==> src/rtl/pc_unit_if.sv <==
// Fetch-side bundle of the program-counter stage: redirect/call/return requests
// in, current fetch PC and return-address-stack status out.
interface pc_unit_if #(
    parameter int WIDTH = 32
);
    logic             stall;
    logic             trap;
    logic             redirect_valid;
    logic [WIDTH-1:0] redirect_pc;
    logic             call_valid;
    logic [WIDTH-1:0] call_target;
    logic             ret_valid;
    logic [WIDTH-1:0] pc;
    logic             pc_valid;
    logic             ras_empty;
    logic             ras_full;
    logic             ras_underflow;

    modport master (
        output stall, trap, redirect_valid, redirect_pc, call_valid, call_target, ret_valid,
        input  pc, pc_valid, ras_empty, ras_full, ras_underflow
    );

    modport slave (
        input  stall, trap, redirect_valid, redirect_pc, call_valid, call_target, ret_valid,
        output pc, pc_valid, ras_empty, ras_full, ras_underflow
    );
endinterface

==> src/rtl/pc_unit.sv <==
// Program-counter stage with boot state, prioritised redirects and a circular
// return-address stack used to predict return targets.
module pc_unit #(
    parameter int                 WIDTH        = 32,
    parameter logic [WIDTH-1:0]   RESET_VECTOR = '0,
    parameter logic [WIDTH-1:0]   TRAP_VECTOR  = WIDTH'(32'h0000_0100),
    parameter int                 INC          = 4,
    parameter int                 RAS_DEPTH    = 4
) (
    input  logic       clk,
    input  logic       rst,
    pc_unit_if.slave   bus_io
);
    localparam int PTR_W = $clog2(RAS_DEPTH);
    localparam int CNT_W = PTR_W + 1;

    typedef enum logic {
        BOOT,
        RUN
    } state_t;

    state_t             state_q, state_d;
    logic [WIDTH-1:0]   pc_q, pc_d;
    logic               pc_valid_q, pc_valid_d;
    logic [PTR_W-1:0]   ptr_q, ptr_d;
    logic [CNT_W-1:0]   count_q, count_d;
    logic               underflow_q, underflow_d;
    logic               empty_q, full_q;
    logic               push_en;
    logic [WIDTH-1:0]   ras_q [RAS_DEPTH];
    logic [WIDTH-1:0]   pc_inc;
    logic [PTR_W-1:0]   top_idx;

    // The pointer names the next free slot, so the top of stack sits just below it.
    assign pc_inc  = pc_q + WIDTH'(INC);
    assign top_idx = ptr_q - PTR_W'(1);

    always_comb begin
        state_d     = state_q;
        pc_d        = pc_q;
        pc_valid_d  = pc_valid_q;
        ptr_d       = ptr_q;
        count_d     = count_q;
        underflow_d = underflow_q;
        push_en     = 1'b0;

        if (state_q == BOOT) begin
            state_d    = RUN;
            pc_valid_d = 1'b1;
            pc_d       = RESET_VECTOR;
        end else if (bus_io.trap) begin
            pc_d = TRAP_VECTOR;
        end else if (bus_io.redirect_valid) begin
            pc_d = bus_io.redirect_pc;
        end else if (bus_io.stall) begin
            pc_d = pc_q;
        end else if (bus_io.ret_valid) begin
            if (count_q != '0) begin
                pc_d    = ras_q[top_idx];
                ptr_d   = top_idx;
                count_d = count_q - CNT_W'(1);
            end else begin
                pc_d        = pc_inc;
                underflow_d = 1'b1;
            end
        end else if (bus_io.call_valid) begin
            // A push into a full stack lands on the oldest slot, so the count saturates.
            pc_d    = bus_io.call_target;
            push_en = 1'b1;
            ptr_d   = ptr_q + PTR_W'(1);
            if (count_q != CNT_W'(RAS_DEPTH)) begin
                count_d = count_q + CNT_W'(1);
            end
        end else begin
            pc_d = pc_inc;
        end
    end

    always_ff @(posedge clk) begin
        if (!rst) begin
            state_q     <= BOOT;
            pc_q        <= RESET_VECTOR;
            pc_valid_q  <= 1'b0;
            ptr_q       <= '0;
            count_q     <= '0;
            underflow_q <= 1'b0;
            empty_q     <= 1'b1;
            full_q      <= 1'b0;
        end else begin
            state_q     <= state_d;
            pc_q        <= pc_d;
            pc_valid_q  <= pc_valid_d;
            ptr_q       <= ptr_d;
            count_q     <= count_d;
            underflow_q <= underflow_d;
            empty_q     <= (count_d == '0);
            full_q      <= (count_d == CNT_W'(RAS_DEPTH));
            if (push_en) begin
                ras_q[ptr_q] <= pc_inc;
            end
        end
    end

    assign bus_io.pc            = pc_q;
    assign bus_io.pc_valid      = pc_valid_q;
    assign bus_io.ras_empty     = empty_q;
    assign bus_io.ras_full      = full_q;
    assign bus_io.ras_underflow = underflow_q;
endmodule

==> src/flat_wrapper.sv <==
// flat-port wrapper written by rule: the top's interface ports become plain ports
module pc_unit_flat 
#(
    parameter int                 WIDTH        = 32,
    parameter logic [WIDTH-1:0]   RESET_VECTOR = '0,
    parameter logic [WIDTH-1:0]   TRAP_VECTOR  = WIDTH'(32'h0000_0100),
    parameter int                 INC          = 4,
    parameter int                 RAS_DEPTH    = 4
)
  (clk, rst, bus_io_stall, bus_io_trap, bus_io_redirect_valid, bus_io_redirect_pc, bus_io_call_valid, bus_io_call_target, bus_io_ret_valid, bus_io_pc, bus_io_pc_valid, bus_io_ras_empty, bus_io_ras_full, bus_io_ras_underflow);
  pc_unit_if #(.WIDTH(WIDTH)) bus_io_i ();
  input  logic clk;
  input  logic rst;
  input wire logic [$bits(bus_io_i.stall)-1:0] bus_io_stall;
  input wire logic [$bits(bus_io_i.trap)-1:0] bus_io_trap;
  input wire logic [$bits(bus_io_i.redirect_valid)-1:0] bus_io_redirect_valid;
  input wire logic [$bits(bus_io_i.redirect_pc)-1:0] bus_io_redirect_pc;
  input wire logic [$bits(bus_io_i.call_valid)-1:0] bus_io_call_valid;
  input wire logic [$bits(bus_io_i.call_target)-1:0] bus_io_call_target;
  input wire logic [$bits(bus_io_i.ret_valid)-1:0] bus_io_ret_valid;
  output wire logic [$bits(bus_io_i.pc)-1:0] bus_io_pc;
  output wire logic [$bits(bus_io_i.pc_valid)-1:0] bus_io_pc_valid;
  output wire logic [$bits(bus_io_i.ras_empty)-1:0] bus_io_ras_empty;
  output wire logic [$bits(bus_io_i.ras_full)-1:0] bus_io_ras_full;
  output wire logic [$bits(bus_io_i.ras_underflow)-1:0] bus_io_ras_underflow;
  assign bus_io_i.stall = bus_io_stall;
  assign bus_io_i.trap = bus_io_trap;
  assign bus_io_i.redirect_valid = bus_io_redirect_valid;
  assign bus_io_i.redirect_pc = bus_io_redirect_pc;
  assign bus_io_i.call_valid = bus_io_call_valid;
  assign bus_io_i.call_target = bus_io_call_target;
  assign bus_io_i.ret_valid = bus_io_ret_valid;
  assign bus_io_pc = bus_io_i.pc;
  assign bus_io_pc_valid = bus_io_i.pc_valid;
  assign bus_io_ras_empty = bus_io_i.ras_empty;
  assign bus_io_ras_full = bus_io_i.ras_full;
  assign bus_io_ras_underflow = bus_io_i.ras_underflow;
  pc_unit #(.WIDTH(WIDTH), .RESET_VECTOR(RESET_VECTOR), .TRAP_VECTOR(TRAP_VECTOR), .INC(INC), .RAS_DEPTH(RAS_DEPTH)) u_core (.clk(clk), .rst(rst), .bus_io(bus_io_i));
endmodule
==> config.mk <==
export PLATFORM = asap7
export DESIGN_NAME = pc_unit_flat
export DESIGN_NICKNAME = d
export VERILOG_FILES = /design/src/rtl/pc_unit_if.sv /design/src/rtl/pc_unit.sv /design/src/flat_wrapper.sv
export SDC_FILE = /design/constraint.sdc
export NUM_CORES = 1
export LEC_CHECK = 0
export BUFFER_PORTS_ARGS = -buffer_cell BUFx3_ASAP7_75t_R
export CORE_ASPECT_RATIO = 2
export CORE_MARGIN = 1.5
export CORE_UTILIZATION = 60
export CORNER = TC
export DETAILED_ROUTE_END_ITERATION = 8
export PLACE_DENSITY = 0.87
export SETUP_SLACK_MARGIN = 20.0
export SLEW_MARGIN = 20
export SYNTH_ARGS = -nofsm -noshare
export SYNTH_HDL_FRONTEND = slang
export SYNTH_SLANG_ARGS = --single-unit
==> constraint.sdc <==
# times in ps, capacitances in fF
create_clock -name clk -period 340 [get_ports clk]
set_input_delay 51 -clock clk [delete_from_list [all_inputs] [get_ports clk]]
set_output_delay 51 -clock clk [all_outputs]
set_load 5 [all_outputs]
Yosys cells after proc, flatten, opt, wreduce, memory -nomap -nowiden

Memories as Yosys holds them, arrays and structs flattened.
Index checks and enable logic that the tools add are counted.

Register bits after elaboration: 42
Memories kept: 1
Bits in writable memories: 128
Word-level logic and storage cells: 60
Latch bits: 0
Output and inout bits: 36
Input port bits: 71
Memory bits (read-only): 0

Memory list:

| memory       | depth | width | rd ports | clocked after Yosys merged registers in | wr ports | line          | source |
|---|---|---|---|---|---|---|---|
| u_core.ras_q | 4     | 32    | 1        | 0                                       | 1        | pc_unit.sv:30 | `logic [WIDTH-1:0] ras_q [RAS_DEPTH];` |

Magnitude comparators: 0
Multipliers: 0
Reduce and logical (&&, ||, !) cells: 7
Shifts and indexed selects: 0
Div/mod/pow operators: 0
Add/subtract/negate cells: 5
Multiplexer cells: 27
Bitwise gates (word level): 6
Equal/unequal tests: 5

Operators with widths:

| operator              | count |
|---|---|
| $mux 32               | 5 |
| $add 32x3->32 const B | 1 |
| $mux 3                | 8 |
| $reduce_and 6->1      | 2 |
| $mux 1                | 10 |
| $mux 9                | 1 |
| $mux 2                | 3 |
| $not 1->1             | 6 |
| $ne 2x1->1 const B    | 2 |
| $add 3x1->3 const B   | 1 |
| $eq 3x3->1 const B    | 1 |
| $logic_not 3->1       | 1 |
| $ne 3x1->1 const B    | 1 |
| $ne 3x3->1 const B    | 1 |
| $reduce_bool 3->1     | 1 |
| $reduce_or 3->1       | 1 |
| $sub 3x1->3 const B   | 1 |
| $add 2x1->2 const B   | 1 |
| $reduce_and 2->1      | 1 |
| $reduce_bool 2->1     | 1 |
| $sub 2x1->2 const B   | 1 |

Longest topological paths before layout

Gate-level depths: netlist of the first run.

Depth after elaboration: 9
Depth in mapped cells: 9
Depth with buffers taken out: 5

Worst setup path before layout of the first run

Ideal clock, no wire load.

Path kind: in2reg
From: input bus_io_stall
To: memory u_core.ras_q[3][18]
Arrival time: 298.8 ps
Cell stages on the path: 9
Path buffers: 4
Setup slack: 22.8 ps
Required time: 321.5 ps
Setup time: 18.5 ps
Cell sequence: BUFx6f -> OR4x1 -> BUFx3 -> OR4x1 -> OR3x1 -> BUFx6f -> BUFx12f -> NAND2x1 -> OA21x2

Word-level cells in the longest chain between the ends: 7

Ends and longest elaborated chain:

| item                         | line               | source |
|---|---|---|
| start: declaration           | flat_wrapper.sv:14 | `input wire logic [$bits(bus_io_i.stall)-1:0] bus_io_stall;` |
| $mux 1                       | pc_unit.sv:55      | `end else if (bus_io.stall) begin` |
| $mux 1                       | pc_unit.sv:53      | `end else if (bus_io.redirect_valid) begin` |
| $mux 1                       | pc_unit.sv:51      | `end else if (bus_io.trap) begin` |
| $mux 1                       | pc_unit.sv:47      | `if (state_q == BOOT) begin` |
| $mux 1                       | pc_unit.sv:98      | `if (push_en) begin` |
| $mux 1                       | pc_unit.sv:80      | `if (!rst) begin` |
| $mux 1 (not written as such) | pc_unit.sv:99      | `ras_q[ptr_q] <= pc_inc;` |
| end: declaration             | pc_unit.sv:30      |  |

Every way passes these cells.

Final worst setup path of the first run

From: register u_core.state_q
To: memory u_core.ras_q[0][22]

Word-level cells in the longest chain between the ends: 4

Ends and longest elaborated chain:

| item                         | line          | source |
|---|---|---|
| start: declaration           | pc_unit.sv:22 | `state_t state_q, state_d;` |
| start signal: assignment     | pc_unit.sv:90 | `state_q <= state_d;` |
| $mux 1                       | pc_unit.sv:47 |  |
| $mux 1                       | pc_unit.sv:98 |  |
| $mux 1                       | pc_unit.sv:80 |  |
| $mux 1 (not written as such) | pc_unit.sv:99 |  |

Every way passes these cells.

==> results of run 1 <==
==> per-stage QoR <==
stage / cell area [um^2] / worst slack [ps] / util (%)
floorplan: 136 / 22.8 / -
global placement: 146 / 22.3 / 65.3
CTS: 152 / 21.5 / 68.3
detailed placement: 146 / 18.5 / 65.3
global route: 153 / 21.0 / 68.5
finish: 153 / 24.7 / 68.5
==> final timing paths <==
check	from	endpoint	slack (ps)	cells after the start
setup / recovery	u_core.state_q$_DFF_P_	u_core.ras_q[0][22]$_DFFE_PP_	25	6
hold / removal	bus_io_redirect_pc[9]	u_core.bus_io.pc[9]$_SDFFE_PP0P_	5	3
setup reg to reg	u_core.state_q$_DFF_P_	u_core.ras_q[0][22]$_DFFE_PP_	25	6
hold reg to reg	u_core.bus_io.ras_underflow$_SDFFE_PN0P_	u_core.bus_io.ras_underflow$_SDFFE_PN0P_	54	1
==> kinds of logic (layout without fill, tap and decap cells) <==
family | count (synthesis) | after routing | share of synthesized area (%)
DFF | 170 | 170 | 36.6
AOI/OAI and AO/OA | 380 | 380 | 30.9
buffers and inverters | 181 | 291 | 9.30
xor gates and xnor gates | 13 | 13 | 1.54
and+or+nand+nor | 326 | 326 | 21.8
==> cell usage after synthesis, drive strengths merged <==
| cell type | count | area, um^2 |
|---|---|---|
| AOI221 | 1 | 0.204 |
| OA31 | 4 | 0.875 |
| AND5 | 1 | 0.117 |
| AO211 | 1 | 0.233 |
| NAND3 | 1 | 0.160 |
| OR2 | 29 | 2.54 |
| OAI21 | 24 | 2.80 |
| AOI211 | 5 | 0.875 |
| NAND2 | 151 | 13.2 |
| OR5 | 3 | 0.350 |
| OA21 | 158 | 16.1 |
| AOI22 | 1 | 0.146 |
| NOR2 | 12 | 1.05 |
| INV | 97 | 4.24 |
| OA221 | 1 | 0.233 |
| OR3 | 31 | 2.71 |
| AO221 | 23 | 3.35 |
| AO22 | 10 | 1.31 |
| XNOR2 | 11 | 1.76 |
| DFFHQN | 170 | 49.6 |
| AO21 | 70 | 6.12 |
| AND3 | 25 | 2.19 |
| NOR3 | 6 | 0.962 |
| AOI21 | 9 | 1.05 |
| XOR2 | 2 | 0.321 |
| BUF | 84 | 8.37 |
| OR4 | 22 | 2.25 |
| AND2 | 43 | 3.76 |
| OA211 | 66 | 7.70 |
| AND4 | 2 | 0.204 |
| AO32 | 7 | 0.816 |
==> sequential cells by signal, indices dropped and copies added, names as in the netlist <==
register	count
u_core.bus_io.pc	32
u_core.state_q	1
u_core.bus_io.ras_full	1
u_core.bus_io.pc_valid	1
u_core.ras_q	128
u_core.count_q	3
u_core.bus_io.ras_underflow	1
u_core.bus_io.ras_empty	1
u_core.ptr_q	2
==> area by class of cell <==
type	count	area, um^2
clock buffers	22	4.72
clock inverters	10	1.69
fillers	1165	70.1
inverters	97	4.24
multi-input cells	719	73.5
flip-flops and latches	170	49.6
well taps	156	4.55
repair buffers	162	14.5
==> worst max-delay path, cell delays in order (launching register included) <==
cell	delay, ps
DFFHQNx1	60
OR4x1	42
OR4x2	58
OR3x1	45
BUFx6f	35
NAND2x1	21
OA21x2	24
==> placed cells by master (no fill, tap or decap), types with 2 or more instances in the layout <==
master,netlist,routed
BUFx6f,4,8
OR3x2,0,2
AND2x2,43,43
AOI211x1,5,5
BUFx10,0,18
AO221x1,23,23
AO22x1,10,10
AO21x1,70,70
INVx1,97,97
AND4x1,2,2
INVx8,0,2
OR3x1,31,29
OR4x1,22,21
CKINVDCx5p33,0,3
BUFx24,0,2
OR2x2,29,29
OA31x2,4,4
AO32x1,7,7
OA21x2,158,158
NOR3x1,6,6
BUFx2,54,11
INVx3,0,3
NAND2x1,151,151
BUFx3,17,144
XOR2x2,2,2
AND3x1,25,25
OAI21x1,24,24
DFFHQNx1,170,169
OR5x1,3,3
XNOR2x2,11,11
OA211x2,66,66
NOR2x1,12,12
AOI21x1,9,9
==> what timing repair did <==
action                                 in CTS  in global routing
hold buffers                                4                  6
resized for setup                           0                  3
endpoints found under the hold margin       6                  6
setup endpoints to repair                   0                 14
==> per-layer routing <==
metal / global-route usage (%) / part of all wire [%] / vias up
M6: 0 / 0 / 0
M4: 3.35 / 9.6 / 150
M2: 22.0 / 28 / 5571
M3: 28.1 / 55 / 730
M1: - / - / 3888
M7: 0 / 0 / -
M5: 5.50 / 7.3 / 0
==> report_power, final <==
part	switching, uW	internal [uW]	total, uW
clock network	253	310	563
logic	78.9	96.7	176
registers	23.5	640	664
==> flow_metrics.tcl, run 1 <==
set metrics [dict create \
    dr_wl_m4_um 324 \
    cts_tree "done" \
    initial_core_util_pct 60.8 \
    drt_pre_antenna_iters 4 \
    powerDensity_nw_per_um2 9180 \
    grt_pass1_wl_mm 5.04 \
    gp_congestion 0.613 \
    skew_ps 7.15 \
    whs_ps 5.17 \
    fin_tns_setup_ps 0 \
    cts_htree_levels 4 \
    vias 10300 \
    period_needed_ps 315 \
    track_usage_pct 12.3 \
    drv_cap 0 \
    dp.cells 1294 \
    syn_nets 1141 \
    rsz0062_at_grt "false" \
    max_slew_margin_pct 65.4 \
    ys_ff_latch 170 \
    m3_length_mm 1.86 \
    start_kind "flop" \
    syn_area_um2 136 \
    yosysSeqAreaShare_pct 36.6 \
    slew_violations 0 \
    drtAntennaViolNets 0 \
    avgSynthCellArea_um2 0.127 \
    critPathKind "flop to flop" \
    drt-initial-drc-count 222 \
    status "finished clean" \
    max_freq_ghz 3.17 \
    end_kind "flop" \
    hold_class "input port to flop" \
    port_buffers 106 \
    area_delta_synth_final_pct 12.7 \
    clock_path_buffers 2 \
    drc 0 \
    power_uw 1400 \
    drive_gt1_share_pct 43.5 \
    ir_drop_uv 5370 \
    clock-sinks 170 \
    viasPerCell 7.74 \
    overflow 0 \
    wl_mm 3.38 \
    io_pins 107 \
    hpwl_mm 2.50 \
    cp_max_fo 33 \
    synth_cells 1070 \
    final_hold_viol_count 0 \
    core-area_um2 223 \
    cts-buffers-inserted 17 \
    worst_slew_pin_slew_ps 111 \
    cp.required_ps 413 \
    wl_m2_um 941 \
    grt_pass1_vias 9529 \
    finalSetupViolations 0 \
    root_buffer "BUFx4" \
    grt_max_degree 67 \
    ys_warn_count 1 \
    placementRows 78 \
    antenna_cells 0 \
    clkTransAtPathRegs_ps 17 \
    die_w_um 13.6 \
    finalNetCount 1238 \
    cts_setup_buffers 0 \
    clk_latency_ps 89 \
    die_area_um2 331 \
    synth_cell_types 34 \
    wl_per_cell_um 2.53 \
    die_h_um 24.3 \
    p_leak_uw 0.162 \
    fin_cells 1336 \
    min_period_over_period_pct 92.7 \
    arrival_ps 388 \
]
(Power assumes the default switching activity.)
==> run 2, diff against run 1 <==
Settings changed: ABC_AREA from default to 1, PLACE_DENSITY 0.87 to 0.86.
==> flow_metrics.tcl, run 2 <==
set metrics [dict create \
    status "finished clean" \
    cp_num_buf_inv 1 \
    worst_slew_pin_slew_ps 122 \
    fin_area_um2 165 \
    slew_violations 0 \
    viasPerCell 7.34 \
    skew_ps 9.95 \
    grt_pass1_wl_mm 5.34 \
    fill_cells 1234 \
    fin_tns_setup_ps 0 \
    synth_cells 1183 \
    hold_start "bus_io_redirect_pc[22]" \
    cp_max_fo 5 \
    cts_tree "done" \
    start_kind "flop" \
    wl_mm 3.46 \
    clock_path_buffers 2 \
    max_stage_delay_ps 69 \
    max_slew_margin_pct 61.8 \
    synth-main-ff-cell "DFFHQNx1" \
    layout_commonest_cell "DFFHQNx1" \
    critPathKind "flop to flop" \
    placed_area_um2 154 \
    die_h_um 24.8 \
    initial_core_util_pct 60.7 \
    synthArstFlopShare_pct 0 \
    synth_common_cells "DFFHQNx1, INVx1, NOR2x1" \
    area_delta_synth_final_pct 15.6 \
    largest_register "u_core.ras_q" \
    overflow 0 \
    period_needed_ps 314 \
    mostFrequentLayoutCells "DFFHQNx1, INVx1, NOR2x1" \
    dp.cells 1413 \
    synth.largest_area_cell "DFFHQNx1" \
    die_area_um2 344 \
    synth_top_area_share_pct 34.8 \
    yosysSeqAreaShare_pct 34.8 \
    p_leak_uw 0.159 \
    regArea_um2 49.6 \
    ys_warn_count 1 \
    drive_gt1_share_pct 21.9 \
    hold_class "input port to flop" \
    grt_max_degree 61 \
    antenna_cells 0 \
    hpwl_mm 2.52 \
    startpoint "u_core.bus_io.pc[3]$_SDFFE_PP0P_" \
    syn_area_um2 142 \
    postLayoutSetupSlackWorst_ps 26.1 \
    cts_htree_levels 4 \
    regToRegStartpoint "u_core.bus_io.pc[3]$_SDFFE_PP0P_" \
    port_buffers 106 \
    worst_path_most_repeated_cell "NOR2x1" \
    ys_top_cells_by_area "DFFHQNx1, OAI21x1, NOR2x1" \
    drt_pre_antenna_iters 3 \
    root_buffer "BUFx8" \
    post-synth-top-count-cell "DFFHQNx1" \
    drv_cap 0 \
    vias 10800 \
    end_kind "flop" \
    cp.required_ps 413 \
    arrival_ps 387 \
    die_w_um 13.9 \
    crit_chain "NOR2x1 > NAND2x2 > NOR2x2 > BUFx3 > NAND2x1 > NOR2x1 > NAND2x1 > AND2x2 > NOR2x1 > AO21x1" \
    avgSynthCellArea_um2 0.120 \
    largest_register_ffs 128 \
    ys_ff_latch 170 \
    track_usage_pct 12.2 \
    drt-initial-drc-count 225 \
    fin_cells 1474 \
    drtAntennaViolNets 0 \
    clk_latency_ps 82 \
    rsz0062_at_grt "true" \
    cts-buffers-inserted 17 \
    powerDensity_nw_per_um2 8990 \
    final_hold_viol_count 0 \
    core-area_um2 234 \
    clkTransAtPathRegs_ps 13 \
    io_pins 107 \
    ir_drop_uv 6000 \
    wl_per_cell_um 2.34 \
    max_freq_ghz 3.19 \
    multi_input_comb_area_um2 79.8 \
    critPathTopFamily "simple AND/OR/NAND/NOR gates" \
    pre_cts_ws_ps 24.8 \
    drc 0 \
    gp_congestion 0.596 \
    placementRows 80 \
    syn_nets 1254 \
    clock-sinks 170 \
    synth_cell_types 33 \
    min_period_over_period_pct 92.3 \
    finalNetCount 1372 \
    grt_pass1_vias 10300 \
    critPathSlowestCell "DFFHQNx1" \
    finalSetupViolations 0 \
]
run 2: cell count changes in the layout (fill, tap and decap cells not counted), sizes merged, moves of 23 or more:
cell / before / now
OA211: 66 / 1
NAND2: 151 / 107
OR2: 29 / 4
OR3: 31 / 58
AO221: 23 / 0
OA21: 158 / 14
NOR2: 12 / 144
OAI21: 24 / 112
AO21: 70 / 147
AOI22: 1 / 28
INV: 104 / 158
AOI21: 9 / 53
run 2: worst paths after layout:
kind	to	slack, ps	depth (start not counted)
setup / recovery	u_core.ras_q[0][30]$_DFFE_PP_	26	10
hold / removal	u_core.bus_io.pc[22]$_SDFFE_PP0P_	9	4
setup reg to reg	u_core.ras_q[0][30]$_DFFE_PP_	26	10
hold reg to reg	u_core.ras_q[1][8]$_DFFE_PP_	63	2
run 2: through the flow:
| stage | total power [uW] | hold WS, ps | utilization (%) |
|---|---|---|---|
| after global routing | 1500 | 7.29 | 70.2 |
| after detailed placement | 761 | 63.4 | 65.7 |
| after global placement | 761 | 62.9 | 65.7 |
| final | 1480 | 8.62 | 70.2 |
| after CTS | 1480 | 5.35 | 70.0 |
| after floorplan | 723 | 40.4 | - |
run 2: kinds of logic (layout without fill, tap and decap cells):
logic type | count (synthesis) | in the layout | synth area share, %
AO/OA/AOI/OAI | 383 | 383 | 29.3
AND/OR/NAND/NOR | 387 | 387 | 25.0
buffers and inverters | 228 | 359 | 9.23
flip-flops | 170 | 170 | 34.8
XOR/XNOR | 15 | 15 | 1.69
run 2: per-layer routing:
metal	up-vias	global-route usage, %	wire length [um]
M2	5850	23.3	1030
M1	4135	-	-
M7	-	0	0
M4	104	2.82	367
M3	726	28.7	1930
M5	0	3.47	124
M6	0	0	0
run 2: repair_timing:
item | CTS | global route
endpoints found under the setup margin | 11 | 34
setup buffers | 0 | 2
pin swaps | 1 | 1
resized for setup | 3 | 13
hold endpoints to repair | 28 | 0
hold buffers | 27 | 0
run 2: cell type report:
cell class              count  area share, %
clock inverters             4          0.230
multi-input cells         785           48.5
flip-flops and latches    170           30.2
inverters                 154           4.20
clock buffers              28           4.61
well taps                 160           2.84
repair buffers            173           9.47
run 2: power by group:
part / switching, uW / internal, uW / leakage, uW / total, uW
Combinational: 73.8 / 57.0 / 0.110 / 131
Sequential: 8.65 / 612 / 0.0371 / 621
Clock: 255 / 473 / 0.0122 / 728
run 2: worst min-delay path, stage by stage:
cell,delay (ps)
BUFx2,15
BUFx3,16
AOI22x1,10
AOI21x1,10
==> run 3, diff against run 2 <==
Settings changed: CTS_BUF_LIST from default to BUFx8_ASAP7_75t_R BUFx16f_ASAP7_75t_R.
==> flow_metrics.tcl, run 3 (synthesis results as in run 2) <==
set metrics [dict create \
    mostFrequentLayoutCells "DFFHQNx1, INVx1, NOR2x1" \
    period_needed_ps 314 \
    hpwl_mm 2.52 \
    grt_pass1_wl_mm 5.35 \
    root_buffer "BUFx8" \
    hold_class "input port to flop" \
    clock_path_buffers 2 \
    grt_pass1_vias 10300 \
    largest_register "u_core.ras_q" \
    clk_latency_ps 81 \
    core-area_um2 234 \
    die_h_um 24.8 \
    r2r_cells 9 \
    cp.required_ps 411 \
    postLayoutSetupSlackWorst_ps 25.5 \
    placementRows 80 \
    io_pins 107 \
    timing.rr.end "u_core.ras_q[1][14]$_DFFE_PP_" \
    wl_mm 3.45 \
    drtAntennaViolNets 0 \
    final_hold_viol_count 0 \
    cts_tree "done" \
    clkTransAtPathRegs_ps 14 \
    start_kind "flop" \
    max_freq_ghz 3.18 \
    drv_cap 0 \
    fin_tns_setup_ps 0 \
    pre_cts_ws_ps 24.8 \
    multi_input_comb_area_um2 79.8 \
    min_period_over_period_pct 92.5 \
    drt-initial-drc-count 200 \
    cts_htree_levels 4 \
    max_stage_delay_ps 60 \
    initial_core_util_pct 60.7 \
    area_delta_synth_final_pct 15.5 \
    drt_pre_antenna_iters 4 \
    fin_area_um2 164 \
    regToRegStartpoint "u_core.state_q$_DFF_P_" \
    cts-buffers-inserted 17 \
    fill_cells 1225 \
    hold_start "bus_io_redirect_pc[8]" \
    drive_gt1_share_pct 22.2 \
    powerDensity_nw_per_um2 8730 \
    p_leak_uw 0.159 \
    max_slew_margin_pct 62.5 \
    whs_endpoint "u_core.bus_io.pc[8]$_SDFFE_PN0P_" \
    clock-sinks 170 \
    rsz0062_at_grt "false" \
    worst_slew_pin_slew_ps 120 \
    end_kind "flop" \
    cp_max_fo 18 \
    largest_register_ffs 128 \
    crit_chain "INVx1 > AND3x4 > NAND2x2 > NOR2x2 > AND2x4 > INVx4 > BUFx6f > NOR2x1 > AO21x2" \
    wl_per_cell_um 2.33 \
    whs_path_depth 4 \
    die_area_um2 344 \
    track_usage_pct 12.2 \
    layout_commonest_cell "DFFHQNx1" \
    viasPerCell 7.32 \
    slew_violations 0 \
    gp_congestion 0.596 \
    drc 0 \
    port_buffers 106 \
    grt_max_degree 61 \
    skew_ps 8.63 \
    vias 10800 \
    overflow 0 \
    finalSetupViolations 0 \
    finalNetCount 1377 \
    ir_drop_uv 6950 \
    critPathKind "flop to flop" \
    status "finished clean" \
    antenna_cells 0 \
    placed_area_um2 154 \
    reg2reg_slack_ps 26 \
    regArea_um2 49.6 \
    arrival_ps 385 \
    die_w_um 13.9 \
    critPathSlowestCell "DFFHQNx1" \
]
==> run 3: changes by cell type in the layout (fill, tap and decap cells not counted) <==
cell     delta
BUFx16f     +2
BUFx3       +5
BUFx10      -4
BUFx4       +1
INVx2       +4
INVx3       +1
BUFx8       +5
INVx4       -1
BUFx24      -2
BUFx4f      -6
==> run 3: routing by layer <==
layer	routed length (um)	global-route usage [%]	vias up	share of wire, %
M1	-	-	4145	-
M3	1930	28.5	745	56
M6	0	0	0	0
M5	128	3.51	2	3.7
M2	1030	23.7	5825	30
M7	0	0	-	0
M4	365	2.77	106	11
==> run 3: how the worst max path moves through the flow <==
| stage | from | cells past startpoint | slack [ps] | endpoint |
|---|---|---|---|---|
| finish | u_core.state_q$_DFF_P_ | 9 | 26 | u_core.ras_q[1][14]$_DFFE_PP_ |
| global route | u_core.state_q$_DFF_P_ | 9 | 19 | u_core.ras_q[2][13]$_DFFE_PP_ |
| CTS | u_core.bus_io.pc[3]$_SDFFE_PP0P_ | 10 | 20 | u_core.ras_q[0][28]$_DFFE_PP_ |
| detailed placement | bus_io_redirect_valid | 10 | 25 | u_core.ras_q[0][22]$_DFFE_PP_ |
| global placement | bus_io_redirect_valid | 10 | 28 | u_core.ras_q[0][21]$_DFFE_PP_ |
| floorplan | u_core.bus_io.pc[2]$_SDFFE_PP0P_ | 11 | 37 | u_core.bus_io.pc[26]$_SDFFE_PP0P_ |
==> run 3: cell type report <==
type                            count  area share [%]
Clock buffer                       24            4.15
Tap cell                          160            2.84
Inverter                          154            4.19
Timing Repair Buffer              178            9.74
Clock inverter                      8           0.372
Sequential cell                   170            30.2
Multi-Input combinational cell    785            48.5
==> run 3: through the flow <==
step / instances / power (uW) / util, % / hold slack, ps
6_report: 1479 / 1430 / 70.1 / 9.21
5_1_grt: 1479 / 1460 / 70.1 / 6.51
4_1_cts: 1472 / 1440 / 69.7 / 5.38
3_5_place_dp: 1413 / 761 / 65.7 / 63.4
3_3_place_gp: 1413 / 761 / 65.7 / 62.9
2_1_floorplan: 1183 / 723 / - / 40.4
==> run 3: repair_timing <==
item,CTS,global route
setup endpoints to repair,7,54
pin swaps,1,4
hold buffers,27,0
setup buffers,0,7
gates resized for setup,1,14
gates cloned,0,0
hold endpoints to repair,28,0
==> run 3: where the power goes <==
part	switching, uW	internal, uW
clock network	254	429
logic	73.9	57.1
registers	8.51	612
==> run 3: worst max-delay path, delay by kind of cell, from the launching register on <==
family	cells	cell delay (ps)
AO/OA/AOI/OAI	1	27
buffers and inverters	3	71
flip-flops	1	60
AND/OR/NAND/NOR	5	132
